--- src/rtl/fwnoc_ni_tx_if.sv ---
// Handshake bundle between a traffic source and the fwnoc NI transmit stage:
// command channel, payload channel and the flit output toward the NoC ingress port.
interface fwnoc_ni_tx_if;
  logic [7:0]  cmd_dst_x;
  logic [7:0]  cmd_dst_y;
  logic [7:0]  cmd_len;
  logic        cmd_valid;
  logic        cmd_ready;
  logic [31:0] pl_dat;
  logic        pl_valid;
  logic        pl_ready;
  logic [31:0] o_dat;
  logic        o_valid;
  logic        o_ready;

  modport master (
    output cmd_dst_x, cmd_dst_y, cmd_len, cmd_valid, pl_dat, pl_valid, o_ready,
    input  cmd_ready, pl_ready, o_dat, o_valid
  );

  modport slave (
    input  cmd_dst_x, cmd_dst_y, cmd_len, cmd_valid, pl_dat, pl_valid, o_ready,
    output cmd_ready, pl_ready, o_dat, o_valid
  );
endinterface

--- src/rtl/fwnoc_ni_tx.sv ---
// NoC network-interface transmit stage: turns a command plus payload words into
// a header flit followed by len payload flits behind one output register.
module fwnoc_ni_tx #(
  parameter int DATA_WIDTH = 32,
  parameter int SRC_X      = 0,
  parameter int SRC_Y      = 0
) (
  input  logic                clock,
  input  logic                reset,
  fwnoc_ni_tx_if.slave        bus,
  output logic [15:0]         pkt_count
);
  typedef enum logic [0:0] {IDLE = 1'b0, PAYLOAD = 1'b1} state_e;

  localparam logic [3:0] SRC_X_4 = 4'(SRC_X);
  localparam logic [3:0] SRC_Y_4 = 4'(SRC_Y);

  state_e                state_q, state_d;
  logic [7:0]            remaining_q, remaining_d;
  logic                  o_valid_q, o_valid_d;
  logic [DATA_WIDTH-1:0] o_dat_q, o_dat_d;
  logic                  last_q, last_d;
  logic [15:0]           pkt_count_q, pkt_count_d;
  logic                  or_free_s;
  logic                  cmd_ready_s;
  logic                  pl_ready_s;
  logic                  cmd_fire_s;
  logic                  pl_fire_s;

  // Input-side handshakes: only one channel is open at a time, and only when the OR can take a flit.
  always_comb begin
    or_free_s = !o_valid_q || bus.o_ready;
    if (reset) begin
      cmd_ready_s = 1'b0;
      pl_ready_s  = 1'b0;
    end else if (state_q == IDLE) begin
      cmd_ready_s = or_free_s;
      pl_ready_s  = 1'b0;
    end else begin
      cmd_ready_s = 1'b0;
      pl_ready_s  = or_free_s;
    end
    cmd_fire_s = bus.cmd_valid && cmd_ready_s;
    pl_fire_s  = bus.pl_valid && pl_ready_s;
  end

  // Next-state for the packet FSM, the output register and the packet counter.
  always_comb begin
    state_d     = state_q;
    remaining_d = remaining_q;
    o_valid_d   = o_valid_q;
    o_dat_d     = o_dat_q;
    last_d      = last_q;
    if (o_valid_q && bus.o_ready && last_q) begin
      pkt_count_d = pkt_count_q + 16'd1;
    end else begin
      pkt_count_d = pkt_count_q;
    end
    if (cmd_fire_s) begin
      o_valid_d = 1'b1;
      o_dat_d   = {SRC_Y_4, SRC_X_4, bus.cmd_len, bus.cmd_dst_y, bus.cmd_dst_x};
      if (bus.cmd_len == 8'd0) begin
        // Header-only packet: stay in IDLE so the next command can follow immediately.
        last_d  = 1'b1;
        state_d = IDLE;
      end else begin
        last_d      = 1'b0;
        remaining_d = bus.cmd_len;
        state_d     = PAYLOAD;
      end
    end else if (pl_fire_s) begin
      o_valid_d   = 1'b1;
      o_dat_d     = bus.pl_dat;
      remaining_d = remaining_q - 8'd1;
      if (remaining_q == 8'd1) begin
        last_d  = 1'b1;
        state_d = IDLE;
      end else begin
        last_d  = 1'b0;
        state_d = PAYLOAD;
      end
    end else if (or_free_s) begin
      o_valid_d = 1'b0;
    end else begin
      o_valid_d = o_valid_q;
    end
  end

  // State registers; reset discards any partial packet.
  always_ff @(posedge clock) begin
    if (reset) begin
      state_q     <= IDLE;
      remaining_q <= 8'd0;
      o_valid_q   <= 1'b0;
      o_dat_q     <= '0;
      last_q      <= 1'b0;
      pkt_count_q <= 16'd0;
    end else begin
      state_q     <= state_d;
      remaining_q <= remaining_d;
      o_valid_q   <= o_valid_d;
      o_dat_q     <= o_dat_d;
      last_q      <= last_d;
      pkt_count_q <= pkt_count_d;
    end
  end

  assign bus.cmd_ready = cmd_ready_s;
  assign bus.pl_ready  = pl_ready_s;
  assign bus.o_valid   = o_valid_q;
  assign bus.o_dat     = o_dat_q;
  assign pkt_count     = pkt_count_q;
endmodule

--- src/flat_wrapper.sv ---
// flat-port wrapper written by rule: the top's interface ports become plain ports
module fwnoc_ni_tx_flat 
#(
  parameter int DATA_WIDTH = 32,
  parameter int SRC_X      = 0,
  parameter int SRC_Y      = 0
)
  (clock, reset, pkt_count, bus_cmd_dst_x, bus_cmd_dst_y, bus_cmd_len, bus_cmd_valid, bus_pl_dat, bus_pl_valid, bus_o_ready, bus_cmd_ready, bus_pl_ready, bus_o_dat, bus_o_valid);
  fwnoc_ni_tx_if bus_i ();
  input  logic clock;
  input  logic reset;
  output logic [15:0] pkt_count;
  input wire logic [$bits(bus_i.cmd_dst_x)-1:0] bus_cmd_dst_x;
  input wire logic [$bits(bus_i.cmd_dst_y)-1:0] bus_cmd_dst_y;
  input wire logic [$bits(bus_i.cmd_len)-1:0] bus_cmd_len;
  input wire logic [$bits(bus_i.cmd_valid)-1:0] bus_cmd_valid;
  input wire logic [$bits(bus_i.pl_dat)-1:0] bus_pl_dat;
  input wire logic [$bits(bus_i.pl_valid)-1:0] bus_pl_valid;
  input wire logic [$bits(bus_i.o_ready)-1:0] bus_o_ready;
  output wire logic [$bits(bus_i.cmd_ready)-1:0] bus_cmd_ready;
  output wire logic [$bits(bus_i.pl_ready)-1:0] bus_pl_ready;
  output wire logic [$bits(bus_i.o_dat)-1:0] bus_o_dat;
  output wire logic [$bits(bus_i.o_valid)-1:0] bus_o_valid;
  assign bus_i.cmd_dst_x = bus_cmd_dst_x;
  assign bus_i.cmd_dst_y = bus_cmd_dst_y;
  assign bus_i.cmd_len = bus_cmd_len;
  assign bus_i.cmd_valid = bus_cmd_valid;
  assign bus_i.pl_dat = bus_pl_dat;
  assign bus_i.pl_valid = bus_pl_valid;
  assign bus_i.o_ready = bus_o_ready;
  assign bus_cmd_ready = bus_i.cmd_ready;
  assign bus_pl_ready = bus_i.pl_ready;
  assign bus_o_dat = bus_i.o_dat;
  assign bus_o_valid = bus_i.o_valid;
  fwnoc_ni_tx #(.DATA_WIDTH(DATA_WIDTH), .SRC_X(SRC_X), .SRC_Y(SRC_Y)) u_core (.clock(clock), .reset(reset), .bus(bus_i), .pkt_count(pkt_count));
endmodule
--- config.mk ---
export PLATFORM = ihp-sg13g2
export DESIGN_NAME = fwnoc_ni_tx_flat
export DESIGN_NICKNAME = d
export VERILOG_FILES = /design/src/rtl/fwnoc_ni_tx_if.sv /design/src/rtl/fwnoc_ni_tx.sv /design/src/flat_wrapper.sv
export SDC_FILE = /design/constraint.sdc
export NUM_CORES = 1
export LEC_CHECK = 0
export BUFFER_PORTS_ARGS = -buffer_cell sg13g2_buf_1
export CORE_ASPECT_RATIO = 0.9
export CORE_MARGIN = 35
export CORE_UTILIZATION = 46
export DETAILED_ROUTE_END_ITERATION = 10
export PLACE_DENSITY = 0.81
export SYNTH_ARGS = -nofsm -noshare
export SYNTH_HDL_FRONTEND = slang
export SYNTH_SLANG_ARGS = --single-unit
--- constraint.sdc ---
create_clock -name clock -period 1.15 [get_ports clock]
set_input_delay 0.1725 -clock clock [delete_from_list [all_inputs] [get_ports clock]]
set_output_delay 0.1725 -clock clock [all_outputs]
set_load 0.005 [all_outputs]
Yosys cells after proc, flatten, opt, wreduce, memory -nomap -nowiden
Cells that the tools add are included.
{"block": "totals", "mem_bits_rw": 0, "reg_bits": 59, "mem_count": 0, "romBits": 0, "latchBits": 0, "input_bits": 61, "wordCells": 42, "out_inout_bits": 51}
{"block": "op_classes", "reduce_logical": 11, "bitwise": 0, "n_div": 0, "n_mux": 20, "shifts": 0, "eq_ne": 2, "magnitude_cmp": 0, "addsub": 2, "mul": 0}
{"op": "$mux W24", "n": 2}
{"op": "$mux W8", "n": 3}
{"op": "$add A16 B1 Y16 const B", "n": 1}
{"op": "$mux W1", "n": 15}
{"op": "$eq A8 B1 Y1 const B", "n": 1}
{"op": "$logic_not A8 Y1", "n": 1}
{"op": "$sub A8 B1 Y8 const B", "n": 1}
{"op": "$logic_and A1 B1 Y1", "n": 4}
{"op": "$reduce_bool A3 Y1", "n": 1}
{"op": "$ne A2 B2 Y1 const B", "n": 1}
{"op": "$reduce_and A2 Y1", "n": 1}
{"op": "$reduce_bool A2 Y1", "n": 1}
{"op": "$reduce_or A2 Y1", "n": 1}
{"op": "$logic_not A1 Y1", "n": 1}
{"op": "$logic_or A1 B1 Y1", "n": 1}

Logic depth before layout (Yosys ltp)
Gate-level depths: netlist (run 1).
{"block": "logic_depth", "depth_word": 7, "depth_mapped": 7, "mapped_depth_nobuf": 5}

Worst setup path before layout (run 1)
Ideal clock, no wire load.
{"block": "synth_path", "path_type": "reg-to-reg", "start": "register u_core.pkt_count_q[0], in the netlist u_core.pkt_count[0]", "end": "register u_core.pkt_count_q[10], in the netlist u_core.pkt_count[10]", "required_ns": 1.028, "n_path_buf": 1, "setup_ns": 0.122, "path_slack_ns": 0.024, "path_stages_with_launch": 7, "synth_period_minus_slack_ns": 1.126, "t_arrival_ns": 1.003, "cell_sequence": "dfrbpq_1 -> nand4_1 -> buf_4 -> nor4_2 -> nand4_1 -> xor2_1 -> nor2_1"}
{"block": "synth_between", "elab_chain_cells": 1}
{"item": "start, declared", "line_no": "fwnoc_ni_tx.sv:23", "source": "logic [15:0] pkt_count_q, pkt_count_d;"}
{"item": "start signal, assigned", "line_no": "fwnoc_ni_tx.sv:104", "source": "pkt_count_q <= pkt_count_d;"}
{"item": "$add A16 B1 Y16", "line_no": "fwnoc_ni_tx.sv:55", "source": "pkt_count_d = pkt_count_q + 16'd1;"}
Every way passes these cells.
A chain may end at the register's enable or synchronous reset.

Worst setup path in the final report (run 1)
{"block": "layout_path", "start": "register u_core.pkt_count_q[1], in the netlist u_core.pkt_count[1]", "end": "register u_core.pkt_count_q[14], in the netlist u_core.pkt_count[14]"}
The elaborated chain is that of the path after synthesis.

==> results of run 1 <==
## cell families (layout without fill, tap and decap cells)
family          count (synthesis)  in the layout  share of synthesized area [%]
other cells                     1             59                         0.1366
buf+inv                        29            197                          4.099
compound gates                 67             67                          13.41
flops                          59             59                          54.41
xor+xnor                       16             16                          4.372
simple gates                  140            140                          22.54
mux                             3              3                          1.025
## power groups by stage
stage / logic [mW] / registers, mW / clock network (mW)
2_1_floorplan: 0.233 / 2.95 / 0
6_report: 0.447 / 2.94 / 1.63
3_3_place_gp: 0.416 / 2.96 / 0
5_1_grt: 0.494 / 2.94 / 1.74
4_1_cts: 0.434 / 2.93 / 1.67
3_5_place_dp: 0.427 / 2.96 / 0
## stage by stage
step | hold WS (ns) | util [%]
floorplan | 0.2781 | -
CTS | 0.0004432 | 65.55
global route | 0.004364 | 66.30
finish | 0.01673 | 66.30
global placement | 0.2844 | 61.69
detailed placement | 0.2925 | 61.69
## cell type report
class / instances / share of cell area (%)
repair buffers: 168 / 18.09
inverters: 7 / 0.5184
flip-flops and latches: 59 / 39.40
tie cells: 59 / 5.826
clock buffers: 17 / 5.332
multi-input cells: 226 / 30.46
clock inverters: 5 / 0.3703
## state kept, by name, summed over array words and instances (netlist names)
signal / flops
u_core.state_q: 1
u_core.bus.o_dat: 32
u_core.bus.o_valid: 1
u_core.remaining_q: 8
u_core.last_q: 1
u_core.pkt_count: 16
## per-layer routing
metal	vias up	share of wire [%]	track usage (%)
Metal5	-	0	0
Metal4	0	4.4	0
Metal3	83	39	8.387
Metal2	1272	57	16.94
Metal1	1545	-	-
## timing repair
action                     in CTS  in global routing
gates resized for setup         1                 10
setup buffers                   1                  5
pin swaps                       2                  6
setup endpoints to repair       5                 26
## worst min-delay path, stage by stage
cell	delay [ns]
buf_1	0.05
nand2_1	0.03
a21oi_1	0.05
## cells in the final DEF (no fill, tap or decap), types with 4 or more instances in the layout
| master | n |
|---|---|
| buf_4 | 5 |
| a21oi_1 | 32 |
| nand4_1 | 8 |
| and2_1 | 13 |
| nor2_1 | 33 |
| nand2_1 | 36 |
| nand2b_1 | 4 |
| nor3_1 | 12 |
| buf_8 | 20 |
| a221oi_1 | 11 |
| dfrbpq_1 | 56 |
| o21ai_1 | 4 |
| buf_1 | 151 |
| nand3_1 | 17 |
| and3_1 | 4 |
| xnor2_1 | 6 |
| inv_1 | 12 |
| xor2_1 | 10 |
| a22oi_1 | 16 |
| buf_2 | 9 |
| tiehi | 59 |
## path summary, 6_finish.rpt
| check | end | startpoint | slack [ns] |
|---|---|---|---|
| min | u_core.bus.o_dat[25]$_SDFFE_PP0P_ | bus_pl_dat[25] | 0.02 |
| max | u_core.pkt_count[14]$_SDFFE_PP0P_ | u_core.pkt_count[1]$_SDFFE_PP0P_ | 0.02 |
| max reg2reg | u_core.pkt_count[14]$_SDFFE_PP0P_ | u_core.pkt_count[1]$_SDFFE_PP0P_ | 0.02 |
| min reg2reg | u_core.bus.o_dat[30]$_SDFFE_PP0P_ | u_core.bus.o_dat[30]$_SDFFE_PP0P_ | 0.30 |
==> results.py, run 1 <==
metrics = {
    "status": {
        "status": "finished, violations left",
        "failed_checks": "fanout limit",
    },
    "global_route": {
        "grt_antenna_before_repair": 0,
        "grt_pass1_vias": 2828,
        "grt_pass1_wl_um": 20940,
        "grt_max_degree": 17,
        "grt_overflow": 0,
        "grt_usage_pct": 6.077,
    },
    "placed_design": {
        "io_buffers": 111,
        "dpl.cell_count": 513,
        "detailed_place_hpwl_um": 12030,
        "place.gp.congestion": 0.5824,
        "dpl_cell_area_um2": 6838,
        "place_ws_ns": -0.06431,
    },
    "worst_setup_path": {
        "cp_cell_sequence": "nand4_1 -> nor4_2 -> nand2_1 -> xor2_1 -> nor2_1",
        "critPathMaxStageDelay_ns": 0.24,
        "endpoint_kind": "register",
        "timing.critical_path.buf_inv": 0,
        "required_ns": 1.34,
        "start_kind": "register",
        "path_delay_family": "simple AND/OR/NAND/NOR gates",
        "path_depth": 5,
        "critPathKind": "register to register",
        "reg2reg_depth": 5,
        "critPathMaxFanout": 4,
        "critPathArrivalTime_ns": 1.32,
        "critPathSlowestCell": "nor4_2",
    },
    "synth": {
        "yosysWarningCount": 1,
        "yosysTopAreaCellShare_pct": 54.41,
        "synthTopCellsByCount": "dfrbpq_1 (59), nand2_1 (37), nor2_1 (34)",
        "synth.area.top_cells": "dfrbpq_1 (54%), a21oi_1 (5.5%), nand2_1 (5.1%)",
        "postSynthAreaPerCell_um2": 16.87,
        "ys_types": 28,
        "synth_cells": 315,
        "yosysMostFrequentCell": "dfrbpq_1",
        "netlist_area_um2": 5313,
        "yosysSeqAreaShare_pct": 54.41,
        "synth_top_area_cell": "dfrbpq_1",
        "dominantRegCellSynth": "dfrbpq_1",
        "ys_seq_elements": 59,
    },
    "clocking": {
        "cts_buffers": 17,
        "htree_levels": 4,
        "insertion_delay_ns": 0.32,
        "cts_hold_buf": 0,
        "cts_buffer_depth": 2,
        "cts_sinks": 59,
        "cts_root_buf": "buf_4",
        "clk_pin_slew_ns": 0.03,
        "tritoncts": "done",
    },
    "sta": {
        "rsz0062_at_grt": "true",
        "fmax_mhz": 882.3,
        "slew_headroom_pct": 90.46,
        "finalCriticalPeriod_ns": 1.133,
        "setup_viol": 0,
        "drv_fanout": 1,
        "hold_viol": 0,
        "slew_violations": 0,
        "fin_ws_ns": 0.01654,
        "tns_ns": 0,
        "skew_ns": 0.002549,
        "tightest_slew_ns": 0.2391,
        "fin_crit_sh_pct": 98.56,
    },
    "worst_hold_path": {
        "hold_path_class": "input pin to register",
        "hold_path_depth": 3,
    },
    "cells_and_area": {
        "diodes": 0,
        "fill_cells": 579,
        "final_cell_count_no_fill": 541,
        "design_area_um2": 7350,
        "multi_input_area_um2": 2239,
        "final_layout_size_suffix_gt1_share_pct": 8.503,
        "seqCellArea_um2": 2896,
        "nets": 599,
        "syn2layout_area_growth_pct": 38.35,
    },
    "die": {
        "nWellTaps": 0,
        "chipHeight_um": 172.0,
        "coreArea_um2": 11090,
        "chipWidth_um": 183.3,
        "ios": 112,
        "start_util_pct": 47.92,
        "dieArea_um2": 31520,
        "row_count": 26,
    },
    "pwr": {
        "pwr-share-comb_pct": 8.9,
        "p_seq_share_pct": 58.6,
        "clkPwrFrac_pct": 32.5,
        "power_density_nw_per_um2": 682.0,
        "p_switching_mw": 0.8573,
        "power_mw": 5.013,
        "vdd_ir_drop_max_mv": 8.256,
        "power_switching_share_pct": 17.10,
        "internal_power_mw": 4.155,
        "p_leak_nw": 268.9,
    },
    "route": {
        "avgRoutedWirePerCell_um": 27.00,
        "postRouteWirelength_um": 14610,
        "vias": 2900,
        "drtIter0Drc": 202,
        "drc": 0,
        "vias_per_cell": 5.360,
        "metal2_length_um": 8295,
        "wl_metal3_um": 5662,
        "antenna_left": 0,
        "wl_metal4_um": 647,
        "firstDrtPassIters": 4,
    },
    "flow_run": {
        "max-cap-violations": 0,
    },
}
(Power assumes the default switching activity.)
==> run 2: changes to the inputs <==
PLACE_DENSITY = unset   (was 0.81)
PLACE_DENSITY_LB_ADDON = 0.15   (was unset)
==> run 2 against run 1 <==
The run still ends with fanout limit unresolved. Clock power is essentially flat. Die area is the same. Power grew 0.68%. Critical path depth grew 2. Sequential cell count is the same. Cell area grew 3.0%. Worst hold slack lost 0.0043 ns. Sequential share of layout area shrank 1.1 points. Fmax is essentially flat. First-iteration DRC count shrank 33%.
==> results.py, run 2 (same netlist as run 1, synthesis figures left out) <==
metrics = {
    "worst_setup_path": {
        "timing.rr.end": "u_core.pkt_count[10]$_SDFFE_PP0P_",
        "reg2reg_depth": 7,
        "critPathKind": "register to register",
        "rrSetupSlack_ns": 0.02,
        "startpoint": "u_core.bus.o_valid$_SDFFE_PP0P_",
        "r2r_start": "u_core.bus.o_valid$_SDFFE_PP0P_",
        "required_ns": 1.35,
        "endpoint_kind": "register",
        "critPathArrivalTime_ns": 1.33,
        "start_kind": "register",
        "cp-endpoint": "u_core.pkt_count[10]$_SDFFE_PP0P_",
        "critPathMaxFanout": 4,
    },
    "global_route": {
        "grt_pass1_vias": 2964,
        "grt_overflow": 0,
        "grt_pass1_wl_um": 21070,
        "grt_usage_pct": 6.074,
        "grt_max_degree": 17,
        "grt_antenna_before_repair": 0,
    },
    "clocking": {
        "cts_root_buf": "buf_4",
        "cts_sinks": 59,
        "insertion_delay_ns": 0.33,
        "cts_buffers": 17,
        "htree_levels": 4,
        "tritoncts": "done",
        "clk_pin_slew_ns": 0.03,
        "cts_buffer_depth": 2,
    },
    "cells_and_area": {
        "diodes": 0,
        "largest_reg_flops": 32,
        "fill_cells": 560,
        "layout_common_cells": "buf_1 (156), tiehi (59), dfrbpq_1 (56)",
        "final_layout_size_suffix_gt1_share_pct": 10.39,
        "design_area_um2": 7568,
        "syn2layout_area_growth_pct": 42.45,
        "final_cell_count_no_fill": 558,
        "final_common_cell": "buf_1",
        "nets": 616,
    },
    "sta": {
        "skew_ns": 0.004105,
        "tightest_slew_ns": 0.2074,
        "hold_viol": 0,
        "drv_fanout": 1,
        "rsz0062_at_grt": "true",
        "slew_violations": 0,
        "fin_crit_sh_pct": 98.63,
        "slew_headroom_pct": 91.73,
        "setup_viol": 0,
        "fmax_mhz": 881.6,
        "tns_ns": 0,
        "finalCriticalPeriod_ns": 1.134,
    },
    "route": {
        "antenna_left": 0,
        "drc": 0,
        "wl_metal4_um": 187,
        "vias": 2910,
        "drtIter0Drc": 135,
        "avgRoutedWirePerCell_um": 25.72,
        "vias_per_cell": 5.215,
        "metal2_length_um": 8075,
        "wl_metal3_um": 6086,
        "postRouteWirelength_um": 14350,
        "firstDrtPassIters": 4,
    },
    "die": {
        "start_util_pct": 47.92,
        "coreArea_um2": 11090,
        "nWellTaps": 0,
        "chipHeight_um": 172.0,
        "chipWidth_um": 183.3,
        "dieArea_um2": 31520,
        "row_count": 26,
        "ios": 112,
    },
    "pwr": {
        "p_leak_nw": 260.0,
        "power_density_nw_per_um2": 666.8,
        "p_switching_mw": 0.8721,
        "power_switching_share_pct": 17.28,
        "internal_power_mw": 4.174,
        "vdd_ir_drop_max_mv": 11.41,
        "clkPwrFrac_pct": 32.6,
        "p_seq_share_pct": 58.1,
        "pwr-share-comb_pct": 9.3,
    },
    "placed_design": {
        "dpl_cell_area_um2": 6920,
        "dpl.cell_count": 523,
        "detailed_place_hpwl_um": 11840,
        "place.gp.congestion": 0.5601,
        "io_buffers": 111,
    },
    "worst_hold_path": {
        "hold_path_class": "input pin to register",
    },
    "flow_run": {
        "max-cap-violations": 0,
    },
    "status": {
        "failed_checks": "fanout limit",
        "status": "finished, violations left",
    },
}
-- run 2: final cells by class --
| type | count | area (um^2) | share of cell area, % |
|---|---|---|---|
| Sequential cell | 59 | 2896 | 38.26 |
| Multi-Input combinational cell | 226 | 2253 | 29.78 |
| Timing Repair Buffer | 185 | 1533 | 20.26 |
| Tie cell | 59 | 428.2 | 5.658 |
| Clock buffer | 17 | 391.9 | 5.179 |
| Inverter | 7 | 38.10 | 0.5035 |
| Clock inverter | 5 | 27.22 | 0.3596 |
-- run 2: repair_timing --
item	in CTS	in global routing
hold buffers	1	3
endpoints found under the hold margin	1	3
setup endpoints to repair	3	43
gates cloned	0	0
gates resized for setup	7	14
setup buffers	7	3
pin swaps	5	6
-- run 2: worst min path at each step --
stage / from / end / cells past startpoint / slack [ns]
floorplan: bus_pl_dat[24] / u_core.bus.o_dat[24]$_SDFFE_PP0P_ / 2 / 0.28
global placement: u_core.bus.o_dat[29]$_SDFFE_PP0P_ / u_core.bus.o_dat[29]$_SDFFE_PP0P_ / 2 / 0.28
detailed placement: u_core.bus.o_dat[25]$_SDFFE_PP0P_ / u_core.bus.o_dat[25]$_SDFFE_PP0P_ / 2 / 0.29
CTS: bus_pl_dat[10] / u_core.bus.o_dat[10]$_SDFFE_PP0P_ / 3 / 0.0003
global route: bus_pl_dat[11] / u_core.bus.o_dat[11]$_SDFFE_PP0P_ / 3 / 0.0002
finish: bus_pl_dat[30] / u_core.bus.o_dat[30]$_SDFFE_PP0P_ / 3 / 0.01
-- run 2: metal layers --
layer,global-route usage (%),part of all wire [%],vias up
Metal5,0,0,-
Metal1,-,-,1584
Metal3,9.338,42,30
Metal2,15.69,56,1296
Metal4,0,1.3,0
-- run 2: critical path, stage by stage (launching register included) --
cell,delay (ns)
dfrbpq_2,0.19
nand4_1,0.11
buf_4,0.10
nor4_2,0.08
buf_2,0.13
nand4_1,0.16
xor2_1,0.15
nor2_1,0.08
-- run 2: power by group through the flow --
stage          Clock, mW  Combinational [mW]  Sequential [mW]
3_3_place_gp           0               0.424             2.95
5_1_grt             1.76               0.520             2.94
4_1_cts             1.68               0.443             2.93
2_1_floorplan          0               0.233             2.95
6_report            1.64               0.468             2.93
3_5_place_dp           0               0.434             2.96
-- run 2: metrics by stage --
step / power [mW] / utilization [%] / setup WS (ns) / hold slack [ns]
after CTS: 5.057 / 67.07 / 0.01034 / 0.0002978
after global routing: 5.222 / 68.27 / -0.05932 / 0.0001529
after detailed placement: 3.392 / 62.42 / -0.1299 / 0.2883
after global placement: 3.378 / 62.42 / -0.02935 / 0.2845
after floorplan: 3.185 / - / 0.02447 / 0.2781
final: 5.046 / 68.27 / 0.01571 / 0.01245
==> run 3: changes to the inputs <==
PLACE_DENSITY = 0.83   (was unset)
PLACE_DENSITY_LB_ADDON = unset   (was 0.15)
==> run 3 against run 2 <==
The flow finishes with violations (fanout limit, setup timing). Non-clock buffer count is 11 lower. Sequential power hardly changed. Clock-buffer cell count stayed put. Cell area is 1.9% lower. Register-to-register slack worse by 0.02 ns. First-iteration DRC count is 50% higher. Worst hold slack worse by 0.0015 ns. Fmax is 2.1% lower. Critical endpoint is now u_core.pkt_count[12]$_SDFFE_PP0P_.
==> results.py, run 3 (same netlist as run 1, synthesis figures left out) <==
metrics = {
    "status": {
        "status": "finished, violations left",
        "failed_checks": "fanout limit, setup timing",
    },
    "cells_and_area": {
        "seqCellArea_um2": 2898,
        "utilization_pct": 66.99,
        "diodes": 0,
        "multi_input_area_um2": 2230,
        "fill_cells": 555,
        "layout_common_cells": "buf_1 (153), tiehi (59), dfrbpq_1 (55)",
        "nets": 605,
        "syn2layout_area_growth_pct": 39.79,
        "final_common_cell": "buf_1",
        "final_layout_size_suffix_gt1_share_pct": 9.324,
        "largest_reg_flops": 32,
    },
    "worst_setup_path": {
        "critPathArrivalTime_ns": 1.36,
        "start_kind": "register",
        "endpoint_kind": "register",
        "critPathKind": "register to register",
        "critPathMaxFanout": 7,
        "required_ns": 1.35,
    },
    "route": {
        "postRouteWirelength_um": 14660,
        "drc": 0,
        "vias": 2977,
        "avgRoutedWirePerCell_um": 26.80,
        "firstDrtPassIters": 4,
        "vias_per_cell": 5.442,
        "antenna_left": 0,
        "drtIter0Drc": 203,
    },
    "die": {
        "start_util_pct": 47.92,
        "row_count": 26,
        "dieArea_um2": 31520,
        "ios": 112,
        "coreArea_um2": 11090,
        "chipHeight_um": 172.0,
        "nWellTaps": 0,
        "chipWidth_um": 183.3,
    },
    "sta": {
        "finalCriticalPeriod_ns": 1.159,
        "fin_crit_sh_pct": 100.8,
        "hold_viol": 0,
        "tns_ns": -0.008857,
        "rsz0062_at_grt": "true",
        "slew_violations": 0,
        "slew_headroom_pct": 87.35,
        "drv_fanout": 1,
        "fin_ws_ns": -0.008857,
        "skew_ns": 0.003540,
        "fin_hold_ws_ns": 0.01091,
        "tightest_slew_ns": 0.3172,
        "fmax_mhz": 862.9,
        "setup_viol": 1,
    },
    "global_route": {
        "grt_pass1_wl_um": 21460,
        "grtUsagemetal2_pct": 17.06,
        "grt_pass1_vias": 2974,
        "metal3_usage_pct": 8.573,
        "grt_usage_pct": 6.158,
        "grt_overflow": 0,
        "grt_most_used_layer": "Metal2",
        "grt_antenna_before_repair": 0,
        "grt_max_degree": 17,
        "metal4_usage_pct": 0,
    },
    "worst_hold_path": {
        "hold_path_class": "input pin to register",
    },
    "placed_design": {
        "detailed_place_hpwl_um": 12120,
        "io_buffers": 111,
        "place.gp.congestion": 0.5864,
        "place_ws_ns": -0.06771,
    },
    "clocking": {
        "cts_buffers": 17,
        "cts_sinks": 59,
        "cts_hold_buf": 0,
        "clk_pin_slew_ns": 0.03,
        "cts_root_buf": "buf_4",
        "insertion_delay_ns": 0.32,
        "cts_buffer_depth": 2,
        "htree_levels": 4,
        "tritoncts": "done",
    },
    "pwr": {
        "p_leak_nw": 267.9,
        "power_mw": 5.042,
        "vdd_ir_drop_max_mv": 9.681,
        "power_density_nw_per_um2": 678.9,
    },
    "flow_run": {
        "max-cap-violations": 0,
    },
}
==> run 3: cell count changes in the layout (fill, tap and decap cells not counted), moves of 2 or more <==
cell / previous run / this run
buf_1: 156 / 153
buf_2: 15 / 12
dlygate4sd3_1: 4 / 0
buf_4: 5 / 3
==> run 3: cell type report <==
cell class / instances / share of cell area [%]
multi-input combinational: 226 / 30.03
tie: 59 / 5.766
sequential: 59 / 39.02
clock buffer: 17 / 5.277
clock inverter: 5 / 0.3665
timing repair buffer: 174 / 19.03
inverter: 7 / 0.5131
==> run 3: repair_timing <==
action	4_1_cts	5_1_grt
endpoints found under the setup margin	3	39
pin swaps	1	7
setup buffers	5	7
gates cloned	0	0
gates resized for setup	4	11
==> run 3: per-layer routing <==
metal	wire (um)	up-vias
Metal5	0	-
Metal4	279	0
Metal3	5697	49
Metal2	8684	1373
Metal1	-	1555
==> run 3: metrics by stage <==
step | cell area [um^2] | cells
floorplan | 5734 | 373
global placement | 6857 | 514
detailed placement | 6857 | 514
CTS | 7332 | 541
global route | 7426 | 547
finish | 7426 | 547
==> run 3: worst paths after layout <==
check,start,end,slack [ns],cells past startpoint
max,u_core.last_q$_SDFFE_PP0P_,u_core.pkt_count[12]$_SDFFE_PP0P_,-0.009,6
min,bus_pl_dat[29],u_core.bus.o_dat[29]$_SDFFE_PP0P_,0.01,3
max reg2reg,u_core.last_q$_SDFFE_PP0P_,u_core.pkt_count[12]$_SDFFE_PP0P_,-0.009,6
min reg2reg,u_core.bus.o_dat[29]$_SDFFE_PP0P_,u_core.bus.o_dat[29]$_SDFFE_PP0P_,0.30,2
==> run 3: critical path: stages (launching register included) <==
cell	delay, ns
dfrbpq_2	0.20
nand4_1	0.19
nor4_2	0.17
buf_2	0.14
nand4_1	0.14
xor2_1	0.13
nor2_1	0.06
==> run 3: where the power goes <==
group | total [mW] | internal [mW] | switching [mW]
Clock | 1.64 | 1.06 | 0.582
Combinational | 0.469 | 0.214 | 0.255
Sequential | 2.93 | 2.90 | 0.0353
Total | 5.04 | 4.17 | 0.872
